$ cat config.mk
export PLATFORM = ihp-sg13g2
export DESIGN_NAME = plru8_victim_sel
export DESIGN_NICKNAME = d
export VERILOG_FILES = /design/src/rtl/plru8_victim_sel.sv
export SDC_FILE = /design/constraint.sdc
export NUM_CORES = 1
export LEC_CHECK = 0
export ABC_AREA = 1
export BUFFER_PORTS_ARGS = -buffer_cell sg13g2_buf_2
export CORE_ASPECT_RATIO = 0.7
export CORE_UTILIZATION = 30
export DETAILED_ROUTE_END_ITERATION = 16
export PLACE_DENSITY_LB_ADDON = 0.05
export SLEW_MARGIN = 20
export SYNTH_ARGS = -nofsm -noshare
export SYNTH_HDL_FRONTEND = slang
export SYNTH_SLANG_ARGS = --single-unit
export TNS_END_PERCENT = 5
$ cat constraint.sdc
create_clock -name clk -period 4.4 [get_ports clk]
set_clock_uncertainty 0.2 [all_clocks]
set_input_delay 0.44 -clock clk [delete_from_list [all_inputs] [get_ports clk]]
set_output_delay 0.44 -clock clk [all_outputs]
set_load 0.02 [all_outputs]
$ cat src/rtl/plru8_victim_sel.sv
// plru8_victim_sel: per-set victim selector for an 8-way set-associative array.
// A fill takes an invalid way first (lowest index wins). Once every way in the set
// is valid, the victim comes from a 7-bit tree pseudo-LRU.
// Each set holds valid[7:0] and tree bits b[6:0]:
//   b0      : 0 -> ways 0-3,        1 -> ways 4-7
//   b1 / b2 : 0 -> lower pair,      1 -> upper pair   (b1 for ways 0-3, b2 for ways 4-7)
//   b3..b6  : 0 -> even way,        1 -> odd way      (pairs 01, 23, 45, 67)
// victim_way / victim_valid feed the way write-enable decoder directly.
`timescale 1ns/1ps

module plru8_victim_sel #(
  parameter  int NUM_SETS = 8,
  localparam int SET_W    = $clog2(NUM_SETS)
) (
  input  logic             clk,
  input  logic             rst_n,
  input  logic             touch,
  input  logic [SET_W-1:0] touch_set,
  input  logic [2:0]       touch_way,
  input  logic             alloc_req,
  input  logic [SET_W-1:0] alloc_set,
  input  logic             flush,
  output logic [2:0]       victim_way,
  output logic             victim_valid
);

  logic [NUM_SETS-1:0][7:0] valid_q, valid_d;
  logic [NUM_SETS-1:0][6:0] tree_q,  tree_d;
  logic [2:0]               victim_c;
  logic                     victim_valid_q;
  logic [2:0]               victim_way_q;
  logic                     fire;

  // Lowest-index invalid way; if every way is valid, walk the tree from b0.
  function automatic logic [2:0] pick_victim(input logic [7:0] v, input logic [6:0] b);
    logic [2:0] w;
    logic       found;
    w     = '0;
    found = 1'b0;
    for (int i = 0; i < 8; i++) begin
      if (!found && !v[i]) begin
        w     = 3'(i);
        found = 1'b1;
      end
    end
    if (!found) begin
      w[2] = b[0];
      w[1] = w[2] ? b[2] : b[1];
      w[0] = b[3 + int'(w[2:1])];
    end
    return w;
  endfunction

  // Make way w most recently used: every bit on its path points away from it.
  function automatic logic [6:0] mru_update(input logic [6:0] b, input logic [2:0] w);
    logic [6:0] t;
    t    = b;
    t[0] = ~w[2];
    if (w[2]) t[2] = ~w[1];
    else      t[1] = ~w[1];
    t[3 + int'(w[2:1])] = ~w[0];
    return t;
  endfunction

  assign fire = alloc_req && !flush;

  // Victim for this cycle's fill, chosen from the registered state of alloc_set.
  always_comb begin
    victim_c = pick_victim(valid_q[alloc_set], tree_q[alloc_set]);
  end

  // Next state of all sets. The touch update is applied first and the alloc
  // update second, so on a shared set the alloc wins every overlapping tree bit.
  always_comb begin
    // NOTE: every always_comb output gets a default first, so no path infers a latch.
    valid_d = valid_q;
    tree_d  = tree_q;
    if (flush) begin
      valid_d = '0;
      tree_d  = '0;
    end else begin
      if (touch) begin
        tree_d[touch_set] = mru_update(tree_d[touch_set], touch_way);
      end
      if (alloc_req) begin
        valid_d[alloc_set][victim_c] = 1'b1;
        tree_d[alloc_set]            = mru_update(tree_d[alloc_set], victim_c);
      end
    end
  end

  // State and output registers. victim_way holds between pulses.
  always_ff @(posedge clk or negedge rst_n) begin
    if (!rst_n) begin
      // NOTE: the per-set state is a small flop array, not RAM, and must come out of
      // reset cleared, so it sits on the async reset like every other register here.
      valid_q        <= '0;
      tree_q         <= '0;
      victim_valid_q <= 1'b0;
      victim_way_q   <= '0;
    end else begin
      // NOTE: non-blocking assignments, so each register samples pre-edge values.
      valid_q        <= valid_d;
      tree_q         <= tree_d;
      victim_valid_q <= fire;
      if (fire) begin
        victim_way_q <= victim_c;
      end
    end
  end

  assign victim_way   = victim_way_q;
  assign victim_valid = victim_valid_q;

endmodule

==> impl_metrics.py, run 1 <==
metrics = {
    "cells_and_area": {
        "diodes": 0,
        "seq_area_sq_mm": 0.00607,
        "utilization": 0.339,
        "final_nets": 1245,
        "layout-drive-gt1-share": 0.0965,
        "multi_input_area_sq_mm": 0.00685,
        "fillCellCount": 3271,
        "area_delta_synth_final_pct": 10.4,
        "finalInstanceArea_sq_mm": 0.0163,
    },
    "worst_setup_path": {
        "cpPeakStageDelay_ns": 0.32,
        "path_cells": "buf_2 -> buf_1 -> buf_1 -> nor2_2 -> buf_1 -> a22oi_1 -> nand4_1 -> and2_1 -> nand2b_2 -> nand2b_2 -> nor2_2 -> buf_1 -> buf_1 -> nand4_1 -> a21oi_1",
        "critPathCaptureType": "flop",
        "path_max_fanout": 8,
        "crit_buf_inv": 6,
        "reg2reg_depth": 17,
        "worstSetupPathType": "in2reg",
        "path_delay_family": "simple AND/OR/NAND/NOR gates",
        "startpoint_type": "primary input",
        "cp_data_required_time_ns": 4.45,
        "crit_cells": 15,
        "crit_slowest_cell": "nor2_2",
        "cp_common_cell": "buf_1",
        "crit_arrival_ns": 3.13,
    },
    "sta": {
        "setup_viol": 0,
        "hold_ws_ns": 0.0939,
        "period_needed_ns": 3.08,
        "slew_headroom": 0.616,
        "drv_slew": 0,
        "drv_fanout": 1,
        "rsz0062_at_grt": "no",
        "period_share": 0.699,
        "setup_tns_ns": 0,
        "fmax_ghz": 0.325,
        "tightest_slew_ns": 0.962,
        "hold_violations": 0,
    },
    "synthesis": {
        "postSynthCellCount": 1129,
        "synth.top_cell.area_share": 0.411,
        "yosysWarnings": 1,
        "synth_area_sq_mm": 0.0148,
        "synth_seq_cells": 124,
        "syn_nets": 1143,
        "yosysTopAreaCell": "dfrbpq_1",
        "yosys.cell_count.top_type": "nand2_1",
        "ys_top_cells_by_count": "nand2_1 (158), a21oi_1 (148), inv_1 (138)",
        "synth-main-ff-cell": "dfrbpq_1",
        "synthTopCellsByArea": "dfrbpq_1 (41%), a21oi_1 (9.1%), nand2_1 (7.8%)",
        "ys_types": 30,
        "yosysSeqAreaShare": 0.411,
        "avgSynthCellArea_sq_um": 13.1,
    },
    "clock_tree": {
        "cts_tree": "done",
        "root_buffer": "buf_8",
        "cts_htree_levels": 5,
        "clk_path_buf_depth": 3,
        "cts_resized": 0,
        "post_cts.repair.setup_buffers": 0,
        "clk_transition_reported_paths_ns": 0.02,
        "cts.sink_count": 124,
        "cts_hold_buf": 0,
        "numCtsBuffers": 49,
        "clock_latency_ns": 0.38,
    },
    "power_and_ir_drop": {
        "irDropWorstVdd_mv": 7.99,
        "power.internal_w": 0.00271,
        "clock_power_share": 0.460,
        "sequentialPowerShare": 0.469,
        "p_per_area_mw_per_mm2": 207,
        "leakage_nw": 2040,
        "p_comb_frac": 0.071,
        "switchingPower_w": 0.000671,
        "p_sw_frac": 0.198,
    },
    "route": {
        "route.detailed.drc": 0,
        "drtAntennaViolNets": 0,
        "wire_per_inst_um": 38.8,
        "avgViaCountPerCell": 6.69,
        "drtIter0Drc": 466,
        "wirelength_um": 47900,
        "vias": 8246,
        "firstDrtPassIters": 5,
    },
    "global_route": {
        "gr-usage-metal4": 0,
        "grt_antenna_before_repair": 0,
        "grt_max_degree": 17,
        "grt_pass1_vias": 8418,
        "top_usage_layer": "Metal2",
        "use_metal3": 0.188,
        "metal2_usage": 0.192,
        "track_usage": 0.0952,
        "grt_pass1_wl_um": 68200,
        "overflow": 0,
    },
    "hold_path": {
        "min_path_cells": 2,
        "hold_class": "reg2reg",
    },
    "floorplan": {
        "io_pins": 18,
        "die_x_um": 300,
        "tap_cells": 0,
        "core.rowCount": 48,
        "core_area_sq_mm": 0.0481,
        "start_util": 0.307,
        "die_area_sq_mm": 0.0663,
        "die_h_um": 221,
    },
    "flow_run": {
        "max-cap-violations": 0,
    },
    "placement": {
        "gp_congestion": 0.481,
        "numPortBuffers": 17,
        "dpl_cell_area_sq_mm": 0.0148,
        "hpwl_um": 36300,
    },
    "run_status": {
        "violations": "max-fanout violations",
        "outcome": "finished with violations",
    },
}
-- layout make-up --
cell class,count,area share
clock inverter,4,0.00133
sequential,124,0.372
inverter,145,0.0505
clock buffer,49,0.0922
multi-input combinational,772,0.420
timing repair buffer,139,0.0639
-- logic make-up after synthesis --
kind of cell,synth area share
DFF,0.411
buffers and inverters,0.125
and+or+nand+nor,0.285
AOI/OAI and AO/OA,0.178
-- state kept, by name (all words and copies together), names as in the netlist --
signal and cells:
victim_valid 1, victim_way 3, valid_q 64, tree_q 56
-- tightest hold or removal path: stages (launching register included) --
cell and delay [ns]:
dfrbpq_1 0.18, inv_1 0.03, a21oi_1 0.05
-- cell usage in the layout, fill, tap and decap left out, drive strengths merged --
cell / synthesis / layout
inv: 145 / 149
o21ai: 56 / 56
nand4: 35 / 35
and2: 27 / 27
nor2: 130 / 130
nor2b: 5 / 5
a22oi: 46 / 46
a221oi: 8 / 8
nand3b: 2 / 2
nand2b: 9 / 9
nor4: 1 / 1
buf: 88 / 188
a21oi: 156 / 156
nor3: 14 / 14
nand3: 104 / 104
dfrbpq: 124 / 124
nand2: 175 / 175
a21o: 4 / 4
-- final timing paths --
check | from | endpoint | slack [ns]
max in group asynchronous | rst_n | tree_q[48]$_DFF_PN0_ | 2.94
worst max-delay path | alloc_set[0] | valid_q[61]$_DFFE_PN0P_ | 1.32
worst min register to register | valid_q[53]$_DFFE_PN0P_ | valid_q[53]$_DFFE_PN0P_ | 0.09
min in group asynchronous | rst_n | valid_q[53]$_DFFE_PN0P_ | 0.24
worst max register to register | tree_q[54]$_DFF_PN0_ | tree_q[54]$_DFF_PN0_ | 2.01
worst min-delay path | valid_q[53]$_DFFE_PN0P_ | valid_q[53]$_DFFE_PN0P_ | 0.09
-- per-stage QoR --
step / setup slack (ns) / power [W] / std cells
after floorplan: 2.28 / 0.00173 / 1129
after global placement: 1.05 / 0.00184 / 1180
after detailed placement: 0.976 / 0.00183 / 1180
after CTS: 1.39 / 0.00338 / 1233
after global routing: 1.16 / 0.00347 / 1233
final: 1.32 / 0.00338 / 1233
-- metal layers --
| metal | part of all wire | wire [um] |
|---|---|---|
| Metal2 | 0.43 | 20700 |
| Metal3 | 0.54 | 26000 |
| Metal4 | 0.023 | 1120 |
| Metal5 | 0.0020 | 96 |
-- power by group through the flow --
stage	clock network, W	logic, W	registers (W)
5_1_grt	0.00162	0.000264	0.00159
4_1_cts	0.00156	0.000237	0.00159
3_3_place_gp	0	0.000240	0.00160
2_1_floorplan	0	0.000140	0.00159
3_5_place_dp	0	0.000236	0.00160
6_report	0.00156	0.000240	0.00159
No activity file was read; power rests on OpenSTA's default activity.
==> run 2: changes to the inputs <==
==> constraint.sdc (replaced) <==
create_clock -name clk -period 3 [get_ports clk]
set_clock_uncertainty 0.2 [all_clocks]
set_input_delay 0.3 -clock clk [delete_from_list [all_inputs] [get_ports clk]]
set_output_delay 0.3 -clock clk [all_outputs]
set_load 0.02 [all_outputs]
==> run 2 against run 1 <==
Net effect:
- the flow still finishes with violations (max-fanout violations)
- highest routed layer unchanged
- combinational power up 52%
- cell count up 2.3%
- sequential power up 46%
- clock power up 46%
- flip-flop and latch count unchanged
- critical path depth up 3
- routed wire length up 0.85%
==> impl_metrics.py, run 2 (synthesis gave the netlist of run 1 again) <==
metrics = {
    "run_status": {
        "outcome": "finished with violations",
        "violations": "max-fanout violations",
    },
    "global_route": {
        "overflow": 0,
        "grt_max_degree": 17,
        "grt_pass1_vias": 8655,
        "grt_pass1_wl_um": 69700,
        "grt_antenna_before_repair": 0,
        "track_usage": 0.0967,
    },
    "placement": {
        "dp.cells": 1206,
        "dpl_cell_area_sq_mm": 0.0151,
        "hpwl_um": 37600,
        "numPortBuffers": 17,
        "gp_congestion": 0.489,
    },
    "clock_tree": {
        "clock_latency_ns": 0.38,
        "clk_path_buf_depth": 3,
        "cts.sink_count": 124,
        "cts_tree": "done",
        "cts_htree_levels": 5,
        "clk_transition_reported_paths_ns": 0.02,
        "numCtsBuffers": 49,
        "post_cts.repair.setup_buffers": 0,
        "root_buffer": "buf_8",
    },
    "floorplan": {
        "core_area_sq_mm": 0.0481,
        "die_x_um": 300,
        "io_pins": 18,
        "die_area_sq_mm": 0.0663,
        "tap_cells": 0,
        "start_util": 0.307,
        "core.rowCount": 48,
        "die_h_um": 221,
    },
    "cells_and_area": {
        "final_cell_mix": "nand2_1 (158), a21oi_1 (148), inv_1 (142), dfrbpq_1 (124), buf_1 (119)",
        "largest-register": "valid_q",
        "fillCellCount": 3269,
        "layout.cells.non_filler": 1261,
        "layout-drive-gt1-share": 0.116,
        "multi_input_area_sq_mm": 0.00685,
        "finalInstanceArea_sq_mm": 0.0166,
        "area_delta_synth_final_pct": 12.6,
        "final_nets": 1273,
        "layout_commonest_cell": "nand2_1",
        "seq_area_sq_mm": 0.00607,
        "diodes": 0,
        "largest_reg_flops": 64,
    },
    "sta": {
        "period_needed_ns": 2.34,
        "fmax_ghz": 0.427,
        "period_share": 0.781,
        "setup_tns_ns": 0,
        "setup_viol": 0,
        "slew_headroom": 0.808,
        "drv_slew": 0,
        "rsz0062_at_grt": "no",
        "tightest_slew_ns": 0.482,
        "hold_violations": 0,
        "drv_fanout": 1,
    },
    "worst_setup_path": {
        "cp_common_cell": "nand2_1",
        "path_delay_family": "simple AND/OR/NAND/NOR gates",
        "reg2reg_slack_ns": 0.87,
        "path_max_fanout": 8,
        "cpPeakStageDelay_ns": 0.30,
        "crit_arrival_ns": 2.38,
        "critPathCaptureType": "flop",
        "path_cells": "buf_2 -> nor2_2 -> nand2_2 -> nor2_1 -> nor2_1 -> nand2_1 -> nor2_1 -> nand2_1 -> nand3_1 -> nand3_1 -> nand2_1 -> nand2_1 -> nand2_1 -> nand2_2 -> buf_1 -> nand3_1 -> nand2_2 -> a21oi_1",
        "worstSetupPathType": "in2reg",
        "startpoint_type": "primary input",
        "crit_slowest_cell": "nand2_2",
        "crit_buf_inv": 2,
        "cp_data_required_time_ns": 3.04,
    },
    "route": {
        "highest_layer": "Metal5",
        "avgViaCountPerCell": 6.57,
        "drtIter0Drc": 441,
        "wl_metal2_um": 20600,
        "drtAntennaViolNets": 0,
        "wirelength_um": 48300,
        "firstDrtPassIters": 5,
        "wl_metal4_um": 1410,
        "route.detailed.drc": 0,
        "dr_wl_metal3_um": 26100,
        "vias": 8290,
        "wire_per_inst_um": 38.3,
    },
    "flow_run": {
        "max-cap-violations": 0,
    },
    "hold_path": {
        "hold_class": "reg2reg",
    },
    "power_and_ir_drop": {
        "p_per_area_mw_per_mm2": 298,
        "irDropWorstVdd_mv": 7.07,
        "finalPower_w": 0.00495,
        "leakage_nw": 2020,
    },
}
-- run 2: cell types whose count changed in the layout (fill, tap and decap cells not counted) --
cell / delta
buf_2: +22
buf_4: +3
buf_8: +2
dlygate4sd3_1: +2
buf_1: -1
-- run 2: where the power goes --
part / switching [W] / internal, W / total [W]
Clock: 0.000682 / 0.00158 / 0.00227
Sequential: 0.0000222 / 0.00230 / 0.00232
Combinational: 0.000264 / 0.0000993 / 0.000364
Total: 0.000968 / 0.00398 / 0.00495
-- run 2: final timing paths --
check / end / cells after the start / from
min in group asynchronous: valid_q[59]$_DFFE_PN0P_ / 2 / rst_n
max in group asynchronous: valid_q[46]$_DFFE_PN0P_ / 5 / rst_n
setup / recovery: tree_q[12]$_DFF_PN0_ / 18 / alloc_set[2]
hold / removal: valid_q[55]$_DFFE_PN0P_ / 2 / valid_q[55]$_DFFE_PN0P_
hold reg to reg: valid_q[55]$_DFFE_PN0P_ / 2 / valid_q[55]$_DFFE_PN0P_
setup reg to reg: tree_q[12]$_DFF_PN0_ / 16 / tree_q[54]$_DFF_PN0_
-- run 2: metrics by stage --
stage	util	hold slack [ns]	setup WS [ns]
5_1_grt	0.346	0.107	0.496
6_report	0.346	0.0917	0.656
3_5_place_dp	0.314	0.0883	0.281
2_1_floorplan	-	0.0747	1.02
4_1_cts	0.346	0.0955	0.686
3_3_place_gp	0.314	0.0849	0.217
-- run 2: layer usage --
layer / track usage / vias up
Metal5: 0 / -
Metal4: 0.00123 / 7
Metal3: 0.192 / 218
Metal2: 0.193 / 3952
Metal1: - / 4113
-- run 2: cell type report --
class	instances	share of cell area
Multi-Input combinational cell	772	0.412
Sequential cell	124	0.365
Clock buffer	49	0.0904
Timing Repair Buffer	167	0.0817
Inverter	145	0.0495
Clock inverter	4	0.00131
-- run 2: what timing repair did --
item	CTS	global route
resized for setup	0	0
endpoints found under the setup margin	0	0
hold endpoints to repair	6	0
hold buffers	2	0
-- run 2: worst min-delay path, cell delays in order, from the launching register on --
cell and delay, ns:
dfrbpq_1 0.17, inv_1 0.03, a21oi_1 0.05
